File: src/rtl/prog_sequencer_pkg.sv
// Shared types and defaults for the program sequencer: opcode and FSM state
// encodings plus the default program entry points.
package prog_sequencer_pkg;

    localparam logic [7:0] START_A_DEF = 8'h00;
    localparam logic [7:0] START_B_DEF = 8'h40;
    localparam logic [8:0] IR_NOP      = 9'h1E0;

    typedef enum logic [3:0] {
        OP_ADD  = 4'h0,
        OP_ALU1 = 4'h1,
        OP_ALU2 = 4'h2,
        OP_ALU3 = 4'h3,
        OP_ALU4 = 4'h4,
        OP_EQ0  = 4'h5,
        OP_ALU6 = 4'h6,
        OP_ALU7 = 4'h7,
        OP_ALU8 = 4'h8,
        OP_ALU9 = 4'h9,
        OP_ALUA = 4'hA,
        OP_JMP  = 4'hB,
        OP_ALUC = 4'hC,
        OP_LDST = 4'hD,
        OP_HALT = 4'hE,
        OP_NOP  = 4'hF
    } opcode_e;

    typedef enum logic [2:0] {
        S_IDLE,
        S_FETCH,
        S_DECODE,
        S_EXEC,
        S_MEM,
        S_HALT
    } state_e;

endpackage

File: src/rtl/prog_sequencer_sat.sv
// Saturating up-counter with synchronous clear; clear wins over enable.
module sat_counter #(
    parameter int unsigned CNT_W = 16
) (
    input  logic             clk,
    input  logic             reset,
    input  logic             en_i,
    input  logic             clr_i,
    output logic [CNT_W-1:0] cnt_o
);

    logic [CNT_W-1:0] cnt_q, cnt_d;

    always_comb begin
        cnt_d = cnt_q;
        if (clr_i) begin
            cnt_d = '0;
        end else if (en_i && (cnt_q != '1)) begin
            cnt_d = cnt_q + CNT_W'(1);
        end
    end

    always_ff @(posedge clk or posedge reset) begin
        if (reset) begin
            cnt_q <= '0;
        end else begin
            cnt_q <= cnt_d;
        end
    end

    assign cnt_o = cnt_q;

endmodule

File: src/rtl/prog_sequencer.sv
// Program sequencer: fetch/decode/execute/memory FSM steering an external ALU,
// instruction memory and data memory, with run-cycle counter and sticky overflow.
module prog_sequencer
    import prog_sequencer_pkg::*;
#(
    parameter logic [7:0]  START_A = START_A_DEF,
    parameter logic [7:0]  START_B = START_B_DEF,
    parameter int unsigned CNT_W   = 16
) (
    input  logic             clk,
    input  logic             reset,
    input  logic             start_i,
    input  logic             prog_sel_i,
    input  logic [8:0]       instr_i,
    input  logic [7:0]       alu_out_i,
    input  logic             branch_taken_i,
    input  logic             overflow_i,
    input  logic             mem_ack_i,
    output logic [7:0]       pc_o,
    output logic             imem_en_o,
    output logic [3:0]       alu_opcode_o,
    output logic [7:0]       start_addr_o,
    output logic             reg_we_o,
    output logic             mem_req_o,
    output logic             mem_we_o,
    output logic             ovf_flag_o,
    output logic             busy_o,
    output logic             done_o,
    output logic [CNT_W-1:0] cycle_cnt_o
);

    state_e     state_q, state_d;
    logic [7:0] pc_q, pc_d;
    logic [7:0] start_addr_q, start_addr_d;
    logic [8:0] ir_q, ir_d;
    logic       ovf_q, ovf_d;
    logic       cnt_clr;
    logic [7:0] pc_inc;
    opcode_e    op;
    logic       ir_unused;

    assign op        = opcode_e'(ir_q[8:5]);
    assign pc_inc    = pc_q + 8'd1;
    // Operand field is consumed by the ALU from its own copy, not here.
    assign ir_unused = ^ir_q[4:1];

    assign pc_o         = pc_q;
    assign start_addr_o = start_addr_q;
    assign ovf_flag_o   = ovf_q;

    always_ff @(posedge clk or posedge reset) begin
        if (reset) begin
            state_q      <= S_IDLE;
            pc_q         <= START_A;
            start_addr_q <= START_A;
            ir_q         <= IR_NOP;
            ovf_q        <= 1'b0;
        end else begin
            state_q      <= state_d;
            pc_q         <= pc_d;
            start_addr_q <= start_addr_d;
            ir_q         <= ir_d;
            ovf_q        <= ovf_d;
        end
    end

    always_comb begin
        state_d      = state_q;
        pc_d         = pc_q;
        start_addr_d = start_addr_q;
        ir_d         = ir_q;
        ovf_d        = ovf_q;
        cnt_clr      = 1'b0;
        imem_en_o    = 1'b0;
        alu_opcode_o = 4'hF;
        reg_we_o     = 1'b0;
        mem_req_o    = 1'b0;
        mem_we_o     = 1'b0;
        busy_o       = 1'b0;
        done_o       = 1'b0;

        case (state_q)
            S_IDLE, S_HALT: begin
                done_o = (state_q == S_HALT);
                if (start_i) begin
                    start_addr_d = prog_sel_i ? START_B : START_A;
                    pc_d         = prog_sel_i ? START_B : START_A;
                    ovf_d        = 1'b0;
                    cnt_clr      = 1'b1;
                    state_d      = S_FETCH;
                end
            end
            S_FETCH: begin
                busy_o    = 1'b1;
                imem_en_o = 1'b1;
                state_d   = S_DECODE;
            end
            S_DECODE: begin
                busy_o  = 1'b1;
                ir_d    = instr_i;
                state_d = S_EXEC;
            end
            S_EXEC: begin
                busy_o       = 1'b1;
                alu_opcode_o = ir_q[8:5];
                state_d      = S_FETCH;
                case (op)
                    OP_EQ0, OP_JMP: pc_d = branch_taken_i ? alu_out_i : pc_inc;
                    OP_LDST: begin
                        mem_we_o = ir_q[0];
                        state_d  = S_MEM;
                    end
                    OP_HALT: state_d = S_HALT;
                    OP_NOP:  pc_d = pc_inc;
                    default: begin
                        reg_we_o = 1'b1;
                        pc_d     = pc_inc;
                        if ((op == OP_ADD) && overflow_i) begin
                            ovf_d = 1'b1;
                        end
                    end
                endcase
            end
            S_MEM: begin
                busy_o       = 1'b1;
                alu_opcode_o = ir_q[8:5];
                mem_req_o    = 1'b1;
                mem_we_o     = ir_q[0];
                if (mem_ack_i) begin
                    reg_we_o = ~ir_q[0];
                    pc_d     = pc_inc;
                    state_d  = S_FETCH;
                end
            end
            default: state_d = S_IDLE;
        endcase
    end

    sat_counter #(
        .CNT_W(CNT_W)
    ) u_cycle_cnt (
        .clk  (clk),
        .reset(reset),
        .en_i (busy_o),
        .clr_i(cnt_clr),
        .cnt_o(cycle_cnt_o)
    );

endmodule

File: config.mk
export PLATFORM = asap7
export DESIGN_NAME = prog_sequencer
export DESIGN_NICKNAME = d
export VERILOG_FILES = /design/src/rtl/prog_sequencer_pkg.sv /design/src/rtl/prog_sequencer_sat.sv /design/src/rtl/prog_sequencer.sv
export SDC_FILE = /design/constraint.sdc
export NUM_CORES = 1
export LEC_CHECK = 0
export BUFFER_PORTS_ARGS = -buffer_cell BUFx4_ASAP7_75t_R
export CORE_MARGIN = 0.5
export CORE_UTILIZATION = 48
export CORNER = WC
export DETAILED_ROUTE_END_ITERATION = 7
export HOLD_SLACK_MARGIN = 3.0
export PLACE_DENSITY = 0.79
export SLEW_MARGIN = 20
export SYNTH_ARGS = -nofsm -noshare
export SYNTH_HDL_FRONTEND = slang
export SYNTH_SLANG_ARGS = --single-unit
export TNS_END_PERCENT = 50
File: constraint.sdc
# times in ps, capacitances in fF
create_clock -name clk -period 480 [get_ports clk]
set_input_delay 48 -clock clk [delete_from_list [all_inputs] [get_ports clk]]
set_output_delay 48 -clock clk [all_outputs]
set_load 2 [all_outputs]
==> run summary, run 1 <==
sequential share of the synthesized area: 41.31%
Clock Tree Root: BUFx2
WL M2: 217 um
count leader, synth: INVx1
Yosys warnings: 1
Pins Over Slew Limit: 0
H-tree depth: 2
Switching Share: 40.10%
Critical Path AT: 523 ps
CP endpoint kind: flip-flop
1st-iter DRT viols: 47
Ports: 67
adder-cell share of the synthesized area: 0%
Final ANT Viol Nets: 0
M4 WL post-DR: 59 um
drt wl/cell: 1.430 um
combinational share of power: 61.4%
Synth top area share: 41.31%
Critical Path RT: 529 ps
Worst Max-Slew Pin Slew: 150.6 ps
Detail Placement HPWL: 446.5 um
status: finished, final reports clean
clock network power share: 12.6%
endpoints failing hold: 0
max cap viols: 0
library cells used by synthesis: 32
hold_sp: mem_ack_i
GRT Util Overall: 9.564%
ANT cells: 0
Setup WS pre-CTS: 28.84 ps
xor/xnor share of the synthesized area: 3.598%
Slew headroom: 52.95%
Starting Density: 49.86%
Worst Hold Class: in2reg
design area: 42.09 sq um
nets: 379
global-route wire length before repair: 1002 um
Final Power: 345.4 uW
skew final: 7.385 ps
via/cell ratio: 6.215
Simple-Gate Fraction of Synth Area: 20.79%
total number of vias: 2573
setup violators final: 0
I/O Buffers: 55
main combinational cell family by area after synthesis: compound AO/OA/AOI/OAI gates
startpoint types: flip-flop
CTS tree: built
RSZ-0062 raised after global routing: true
reg2reg end: pc_o[0]$_DFFE_PP0P_
Worst Hold End: state_q[2]$_DFFE_PP0P_
mapped cell area: 31.20 sq um
post-placement cell count: 392
cell internal pwr: 206.4 uW
Post-DP Area: 39.92 sq um
synthesis-to-finish area growth: 34.91%
Reg2Reg Setup Slack: 6 ps
Die Y: 9.062 um
Clk pin slew, worst setup/hold paths: 48 ps
register bit total from synthesis: 34
final wirelength: 592 um
layout cell share with drive strength beyond 1: 37.92%
reg2reg start: ir_q[6]$_DFFE_PP1P_
Synth top cells by count: INVx1 (41), DFFASRHQNx1 (34), AO21x1 (16), BUFx2 (15), OR3x1 (13)
Sw Pwr: 138.5 uW
syn_area_per_cell: 0.1295 sq um
maximum vdd ir drop: 2.468 mV
WL M3: 296 um
Synth area leader: DFFASRHQNx1
CTS buffer count: 5
pin count of the biggest net entering global routing: 35
maximum root-to-sink buffer count: 2
Post-Layout Cell Count: 414
Final Critical Period: 474.0 ps
Max Used Layer: M5
Synth area leaders: DFFASRHQNx1 (41%), INVx1 (5.7%), AO21x1 (4.5%)
crit path kind: reg2reg
TritonRoute pass-1 iters: 4
Seq pwr share: 26.0%
hold path cells: 3
Compound-Gate Fraction of Synth Area: 22.20%
largest fanout on the critical path: 8
ys flop type: DFFASRHQNx1
Setup WS post-layout: 6.035 ps
Syn Inst Count: 241
Core Area: 62.58 sq um
routability cong.: 0.5563
# DRC: 0
vias in the first global route: 2375
total global routing overflow: 0
pwr/cell area: 8205 nW/um^2
row cnt: 29
Synth async-reset ratio: 100.0%
R2R depth: 8
# clock sinks: 34
highest clock rate: 2110 MHz
DIE WIDTH: 9.062 um
post-route clock period utilization: 98.74%
worst skew pair latency: 77 ps
total die area: 82.12 sq um
Leak: 0.4998 uW
-- through the flow --
stage | setup TNS (ps) | hold WS (ps) | util, %
after floorplan | 0 | 40.02 | -
after global placement | 0 | 75.15 | 63.79
after detailed placement | 0 | 75.00 | 63.79
after CTS | 0 | 5.103 | 65.59
after global routing | -13.49 | 2.415 | 67.26
final | 0 | 8.160 | 67.26
-- timing repair --
item / 4_1_cts / 5_1_grt
pin swaps: 0 / 2
resized for setup: 1 / 6
hold buffers: 1 / 6
setup buffers: 4 / 3
endpoints found under the hold margin: 1 / 17
setup endpoints to repair: 1 / 10
-- routing by layer --
| metal | global-route usage (%) | up-vias |
|---|---|---|
| M1 | - | 996 |
| M2 | 21.60 | 1376 |
| M3 | 19.61 | 169 |
| M4 | 2.905 | 32 |
| M5 | 2.485 | 0 |
| M6 | 0 | 0 |
| M7 | 0 | - |
-- how the worst max path moves through the flow --
stage                                       from                                to  slack [ps]
final                        ir_q[6]$_DFFE_PP1P_               pc_o[0]$_DFFE_PP0P_           6
after global routing         ir_q[6]$_DFFE_PP1P_               pc_o[0]$_DFFE_PP0P_          -9
after CTS                    ir_q[7]$_DFFE_PP1P_                          mem_we_o         0.3
after detailed placement  state_q[2]$_DFFE_PP0P_               pc_o[0]$_DFFE_PP0P_          29
after global placement    state_q[2]$_DFFE_PP0P_               pc_o[0]$_DFFE_PP0P_          32
after floorplan           state_q[0]$_DFFE_PP0P_  u_cycle_cnt.cnt_o[4]$_DFFE_PP0P_           9
-- area by class of cell --
type                            instances  area (sq um)
Clock buffer                            8        0.8165
Tap cell                               58         1.691
Timing Repair Buffer                   89         8.311
Inverter                               43         1.954
Sequential cell                        34         12.89
Fill cell                             357         20.48
Tie cell                               41         1.793
Multi-Input combinational cell        141         14.64
-- kinds of logic after synthesis --
family          Yosys count
simple gates             71
compound gates           63
flops                    34
other cells               2
xor+xnor                  7
buf+inv                  64
-- sequential cells by signal, summed over array words and instances, names as in the netlist --
name               flops
pc_o                   8
ovf_flag_o             1
ir_q                   5
u_cycle_cnt.cnt_o     16
state_q                3
start_addr_o           1
-- critical path: stages, from the launching register on --
cell and delay [ps]:
DFFASRHQNx1 103, BUFx2 38, BUFx2 28, XNOR2x2 39, OR3x1 49, AO32x1 55, AOI21x1 52, AO221x1 49
OA21x2 32
-- power groups by stage --
stage          logic (uW)  clock network [uW]  registers (uW)
6_report              212                43.7            89.7
3_5_place_dp          203                   0            91.1
5_1_grt               223                46.4            91.0
2_1_floorplan         155                   0            92.7
4_1_cts               207                44.4            89.6
3_3_place_gp          201                   0            90.8
-- placed cells by master (no fill, tap or decap), drive strengths merged --
cell	count
AND3	12
AO22	7
OAI21	11
AOI21	3
BUF	97
OAI22	1
AO21	16
NOR2	8
XNOR2	7
AOI22	1
AO221	1
TIELO	7
NAND2	11
AND4	3
OR4	9
OA21	10
OR5	2
OA211	2
INV	43
OR3	13
DFFASRHQN	34
AND2	8
AO32	11
OR2	5
TIEHI	34
No activity file was read; power rests on OpenSTA's default activity.
==> run 2, diff against run 1 <==
--- a/config.mk
+++ b/config.mk
@@ -14,3 +14,2 @@
 export PLACE_DENSITY = 0.79
-export SLEW_MARGIN = 20
 export SYNTH_ARGS = -nofsm -noshare
==> constraint.sdc (replaced) <==
# times in ps, capacitances in fF
create_clock -name clk -period 480 [get_ports clk]
set_input_delay 96 -clock clk [delete_from_list [all_inputs] [get_ports clk]]
set_output_delay 96 -clock clk [all_outputs]
set_load 2 [all_outputs]
==> run 2 against run 1 <==
Net effect:
- the flow now finishes with violations (negative setup slack)
- via count up 1.5%
- non-clock buffer count increased by 5
- fmax shrank 3.3%
- combinational power is 9% higher
- worst hold slack better by 22 ps
- clock-buffer cell count unchanged
- first-iteration DRC count rose by 15%
- clock power is 1% higher
- largest power group unchanged
==> run summary, run 2 (synthesized netlist as in run 1, its figures left out) <==
row cnt: 29 (unchanged)
total die area: 82.12 sq um (unchanged)
layout cell share with drive strength beyond 1: 38.78% (was 37.92%)
Clk pin slew, worst setup/hold paths: 52 ps (was 48 ps)
Detail Placement HPWL: 454.2 um (was 446.5 um)
1st-iter DRT viols: 54 (was 47)
status: finished with violations (was finished, final reports clean)
vias in the first global route: 2466 (was 2375)
I/O Buffers: 55 (unchanged)
design area: 43.04 sq um (was 42.09 sq um)
Die Y: 9.062 um (unchanged)
TritonRoute pass-1 iters: 3 (was 4)
violated checks: negative setup slack
Slew headroom: 46.86% (was 52.95%)
commonest non-fill, non-tap cell in the layout: BUFx4 (unchanged)
largest fanout on the critical path: 2 (was 8)
Starting Density: 49.86% (unchanged)
routability cong.: 0.5481 (was 0.5563)
CP endpoint kind: output pin (was flip-flop)
global-route wire length before repair: 1031 um (was 1002 um)
DIE WIDTH: 9.062 um (unchanged)
Clock Tree Root: BUFx2 (unchanged)
Leak: 0.5262 uW (was 0.4998 uW)
Post-Layout Cell Count: 419 (was 414)
maximum root-to-sink buffer count: 2 (unchanged)
area of the multi-input gates: 14.80 sq um (was 14.64 sq um)
worst hold margin: 30.60 ps (was 8.160 ps)
Worst Max-Slew Pin Slew: 170.0 ps (was 150.6 ps)
critical path cell sequence: INVx1 -> OR3x1 -> OR4x1 -> OA21x2 -> NOR2x1 -> BUFx6f (was BUFx2 -> BUFx2 -> XNOR2x2 -> OR3x1 -> AO32x1 -> AOI21x1 -> AO221x1 -> OA21x2)
synthesis-to-finish area growth: 37.94% (was 34.91%)
# clock sinks: 34 (unchanged)
most frequent cells in the layout: BUFx4 (52), INVx1 (39), BUFx2 (36) (was BUFx4 (54), INVx1 (39), BUFx2 (36))
Switching Share: 39.77% (was 40.10%)
Setup WS post-layout: -9.930 ps (was 6.035 ps)
worst skew pair latency: 79 ps (was 77 ps)
startpoint types: flip-flop (unchanged)
slowest stage delay, CP: 98 ps (was 103 ps)
# DRC: 0 (unchanged)
Critical Path RT: 384 ps (was 529 ps)
Hold Buf Count CTS: 0 (was 1)
clock network power share: 12.2% (was 12.6%)
Setup WS pre-CTS: 25.26 ps (was 28.84 ps)
GRT Util Overall: 9.954% (was 9.564%)
Final ANT Viol Nets: 0 (unchanged)
Critical Path AT: 394 ps (was 523 ps)
cell internal pwr: 218.9 uW (was 206.4 uW)
WL M3: 326 um (was 296 um)
nets: 384 (was 379)
ANT cells: 0 (unchanged)
CTS tree: built (unchanged)
pin count of the biggest net entering global routing: 24 (was 35)
slowest CP cell: DFFASRHQNx1 (unchanged)
WL M2: 222 um (was 217 um)
max cap viols: 0 (unchanged)
total number of vias: 2612 (was 2573)
Seq pwr share: 24.4% (was 26.0%)
Worst Hold Class: in2reg (unchanged)
RSZ-0062 raised after global routing: true (unchanged)
Filler Cell Count: 320 (was 357)
CTS buffer count: 5 (unchanged)
total global routing overflow: 0 (unchanged)
maximum vdd ir drop: 2.471 mV (was 2.468 mV)
Core Area: 62.58 sq um (unchanged)
final wirelength: 631 um (was 592 um)
M4 WL post-DR: 59 um (unchanged)
max FFs per register: 16 (unchanged)
endpoints failing hold: 0 (unchanged)
Ports: 67 (unchanged)
Final Critical Period: 489.9 ps (was 474.0 ps)
register area: 12.89 sq um (unchanged)
Post-DP Area: 39.92 sq um (unchanged)
setup TNS: -19.91 ps (was 0 ps)
highest clock rate: 2041 MHz (was 2110 MHz)
Pins Over Slew Limit: 0 (unchanged)
via/cell ratio: 6.234 (was 6.215)
post-placement cell count: 392 (unchanged)
drt wl/cell: 1.506 um (was 1.430 um)
pwr/cell area: 8464 nW/um^2 (was 8205 nW/um^2)
combinational share of power: 63.5% (was 61.4%)
crit path kind: reg2out (was reg2reg)
Sw Pwr: 144.9 uW (was 138.5 uW)
skew final: 8.283 ps (was 7.385 ps)
post-route clock period utilization: 102.1% (was 98.74%)
setup violators final: 3 (was 0)
H-tree depth: 2 (unchanged)
-- run 2: worst paths after layout --
path / startpoint / to / slack, ps / cells after the start
worst max-delay path: ir_q[6]$_DFFE_PP1P_ / mem_we_o / -10 / 6
worst min-delay path: mem_ack_i / state_q[2]$_DFFE_PP0P_ / 31 / 2
worst max register to register: ir_q[6]$_DFFE_PP1P_ / pc_o[0]$_DFFE_PP0P_ / 5 / 8
worst min register to register: u_cycle_cnt.cnt_o[15]$_DFFE_PP0P_ / u_cycle_cnt.cnt_o[15]$_DFFE_PP0P_ / 98 / 1
max in group asynchronous: reset / u_cycle_cnt.cnt_o[8]$_DFFE_PP0P_ / 289 / 3
min in group asynchronous: reset / pc_o[0]$_DFFE_PP0P_ / 59 / 2
-- run 2: power groups by stage --
stage	sequential (uW)	combinational [uW]	clock, uW
after floorplan	92.7	155	0
after global placement	92.4	197	0
after detailed placement	92.8	199	0
after CTS	88.9	223	44.4
after global routing	90.0	241	46.5
final	88.8	231	44.3
-- run 2: metal layers --
layer  global-route usage [%]  share of wire (%)  up-vias
M1                          -                  -     1006
M2                      21.62                 35     1417
M3                      21.36                 52      155
M4                      2.386                9.4       34
M5                      2.917                3.6        0
M6                          0                  0        0
M7                          0                  0        -
-- run 2: timing repair --
action	4_1_cts	5_1_grt
setup buffers	16	4
pin swaps	6	3
resized for setup	14	10
setup endpoints to repair	6	15
-- run 2: stage by stage --
step / total power [uW] / utilization [%]
global route: 377.6 / 68.78
detailed placement: 291.5 / 63.79
global placement: 289.5 / 63.79
CTS: 355.8 / 67.71
floorplan: 247.2 / -
finish: 364.3 / 68.78
-- run 2: layout make-up --
| type | instances | share of cell area, % |
|---|---|---|
| multi-input cells | 141 | 34.38 |
| tie cells | 41 | 4.167 |
| clock buffers | 8 | 1.897 |
| well taps | 58 | 3.930 |
| repair buffers | 94 | 21.14 |
| inverters | 43 | 4.539 |
| flip-flops and latches | 34 | 29.95 |
-- run 2: critical path, delay by kind of cell, from the launching register on --
family          cells  cell delay (ps)
flops               1               98
simple gates        3              125
buf+inv             2               54
compound gates      1               41
==> run 3, diff against run 2 <==
Settings changed: PLACE_DENSITY 0.79 to 0.88.
==> run 3 against run 2 <==
Net effect:
- the run still ends with negative setup slack unresolved
- cell area is 0.20% higher
- via count is 1.2% higher
- clock skew is 1.3 ps lower
- worst setup slack hardly changed
- wire length is 4.4% higher
- sequential share of layout area is 0.061 points lower
- worst hold slack better by 4.3 ps
- highest routed layer unchanged
==> run summary, run 3 (synthesized netlist as in run 1, its figures left out) <==
status: finished with violations (unchanged)
violated checks: negative setup slack (unchanged)
vias in the first global route: 2429 (was 2466)
final wirelength: 659 um (was 631 um)
WL M3: 347 um (was 326 um)
Hold Buf Count CTS: 0 (unchanged)
total die area: 82.12 sq um (unchanged)
Slew headroom: 52.89% (was 46.86%)
Pins Over Slew Limit: 0 (unchanged)
ANT cells: 0 (unchanged)
CP endpoint kind: output pin (unchanged)
area of the multi-input gates: 14.80 sq um (unchanged)
Worst Max-Slew Pin Slew: 150.7 ps (was 170.0 ps)
worst skew pair latency: 76 ps (was 79 ps)
Final ANT Viol Nets: 0 (unchanged)
DIE WIDTH: 9.062 um (unchanged)
final core occ: 68.92% (was 68.78%)
via/cell ratio: 6.263 (was 6.234)
crit path kind: reg2out (unchanged)
layout cell share with drive strength beyond 1: 39.84% (was 38.78%)
# clock sinks: 34 (unchanged)
setup violators final: 2 (was 3)
M4 WL post-DR: 64 um (was 59 um)
Setup WS post-layout: -9.899 ps (was -9.930 ps)
Post-DP Area: 39.99 sq um (was 39.92 sq um)
maximum root-to-sink buffer count: 2 (unchanged)
Critical Path AT: 394 ps (about the same)
WL M2: 229 um (was 222 um)
Detail Placement HPWL: 484.8 um (was 454.2 um)
worst hold margin: 34.95 ps (was 30.60 ps)
# DRC: 0 (unchanged)
synthesis-to-finish area growth: 38.23% (was 37.94%)
Ports: 67 (unchanged)
CTS buffer count: 5 (unchanged)
Final Critical Period: 489.9 ps (about the same)
1st-iter DRT viols: 32 (was 54)
H-tree depth: 2 (unchanged)
TritonRoute pass-1 iters: 4 (was 3)
Die Y: 9.062 um (unchanged)
startpoint types: flip-flop (unchanged)
post-route clock period utilization: 102.1% (about the same)
GRT Util Overall: 10.20% (was 9.954%)
endpoints failing hold: 0 (unchanged)
max cap viols: 0 (unchanged)
Clock Tree Root: BUFx2 (unchanged)
commonest non-fill, non-tap cell in the layout: BUFx4 (unchanged)
pwr/cell area: 8337 nW/um^2 (was 8464 nW/um^2)
skew final: 6.988 ps (was 8.283 ps)
total number of vias: 2643 (was 2612)
highest clock rate: 2041 MHz (about the same)
routability cong.: 0.5613 (was 0.5481)
Post-Layout Cell Count: 422 (was 419)
design area: 43.13 sq um (was 43.04 sq um)
Clk pin slew, worst setup/hold paths: 47 ps (was 52 ps)
I/O Buffers: 55 (unchanged)
Worst Hold Class: in2reg (unchanged)
Filler Cell Count: 312 (was 320)
global-route wire length before repair: 1047 um (was 1031 um)
CTS tree: built (unchanged)
RSZ-0062 raised after global routing: true (unchanged)
maximum vdd ir drop: 2.516 mV (was 2.471 mV)
post-placement cell count: 392 (unchanged)
Critical Path RT: 384 ps (about the same)
register area: 12.89 sq um (unchanged)
largest fanout on the critical path: 2 (unchanged)
most frequent cells in the layout: BUFx4 (49), BUFx2 (39), INVx1 (37) (was BUFx4 (52), INVx1 (39), BUFx2 (36))
total global routing overflow: 0 (unchanged)
nets: 389 (was 384)
Leak: 0.5305 uW (was 0.5262 uW)
Core Area: 62.58 sq um (unchanged)
pin count of the biggest net entering global routing: 21 (was 24)
Starting Density: 49.86% (unchanged)
drt wl/cell: 1.562 um (was 1.506 um)
max FFs per register: 16 (unchanged)
row cnt: 29 (unchanged)
==> run 3: power by group <==
group          switching [uW]  leakage (uW)  internal, uW
clock network            20.4       0.00802          13.8
registers                12.9        0.0714          76.2
logic                     113         0.451           123
==> run 3: final timing paths <==
| kind | startpoint | end | slack [ps] | cells past startpoint |
|---|---|---|---|---|
| min in group asynchronous | reset | start_addr_o[6]$_DFFE_PP0P_ | 56 | 2 |
| hold / removal | mem_ack_i | state_q[2]$_DFFE_PP0P_ | 35 | 2 |
| setup / recovery | ir_q[6]$_DFFE_PP1P_ | mem_we_o | -10 | 6 |
| setup reg to reg | state_q[0]$_DFFE_PP0P_ | u_cycle_cnt.cnt_o[3]$_DFFE_PP0P_ | -0.6 | 8 |
| max in group asynchronous | reset | u_cycle_cnt.cnt_o[0]$_DFFE_PP0P_ | 288 | 3 |
| hold reg to reg | u_cycle_cnt.cnt_o[15]$_DFFE_PP0P_ | u_cycle_cnt.cnt_o[15]$_DFFE_PP0P_ | 100 | 1 |
==> run 3: area by class of cell <==
class	count	share of cell area, %
Clock buffer	6	1.251
Inverter	43	4.598
Multi-Input combinational cell	141	34.31
Sequential cell	34	29.89
Tap cell	58	3.922
Tie cell	41	4.158
Timing Repair Buffer	99	21.87
==> run 3: layer usage <==
| metal | global-route usage (%) | part of all wire (%) | up-vias |
|---|---|---|---|
| M4 | 3.008 | 9.7 | 27 |
| M5 | 2.215 | 2.7 | 0 |
| M3 | 22.40 | 53 | 185 |
| M1 | - | - | 1014 |
| M6 | 0 | 0 | 0 |
| M2 | 21.67 | 35 | 1417 |
| M7 | 0 | 0 | - |
==> run 3: through the flow <==
stage | setup TNS (ps) | power, uW | worst slack (ps)
finish | -10.49 | 359.6 | -9.899
global route | -83.18 | 373.3 | -26.69
CTS | -10.47 | 342.5 | -6.978
detailed placement | 0 | 294.0 | 13.23
global placement | 0 | 290.1 | 28.08
floorplan | 0 | 247.2 | 9.453
==> run 3: critical path, cell delays in order (launching register included) <==
cell and delay, ps:
DFFASRHQNx1 100, INVx1 23, OR3x1 49, OR4x1 58, OA21x2 41, NOR2x1 19
BUFx6f 29
==> run 3: what timing repair did <==
item                       4_1_cts  5_1_grt
resized for setup               14       15
hold endpoints to repair         0        0
setup buffers                   11       15
pin swaps                        4       13
setup endpoints to repair        6       17
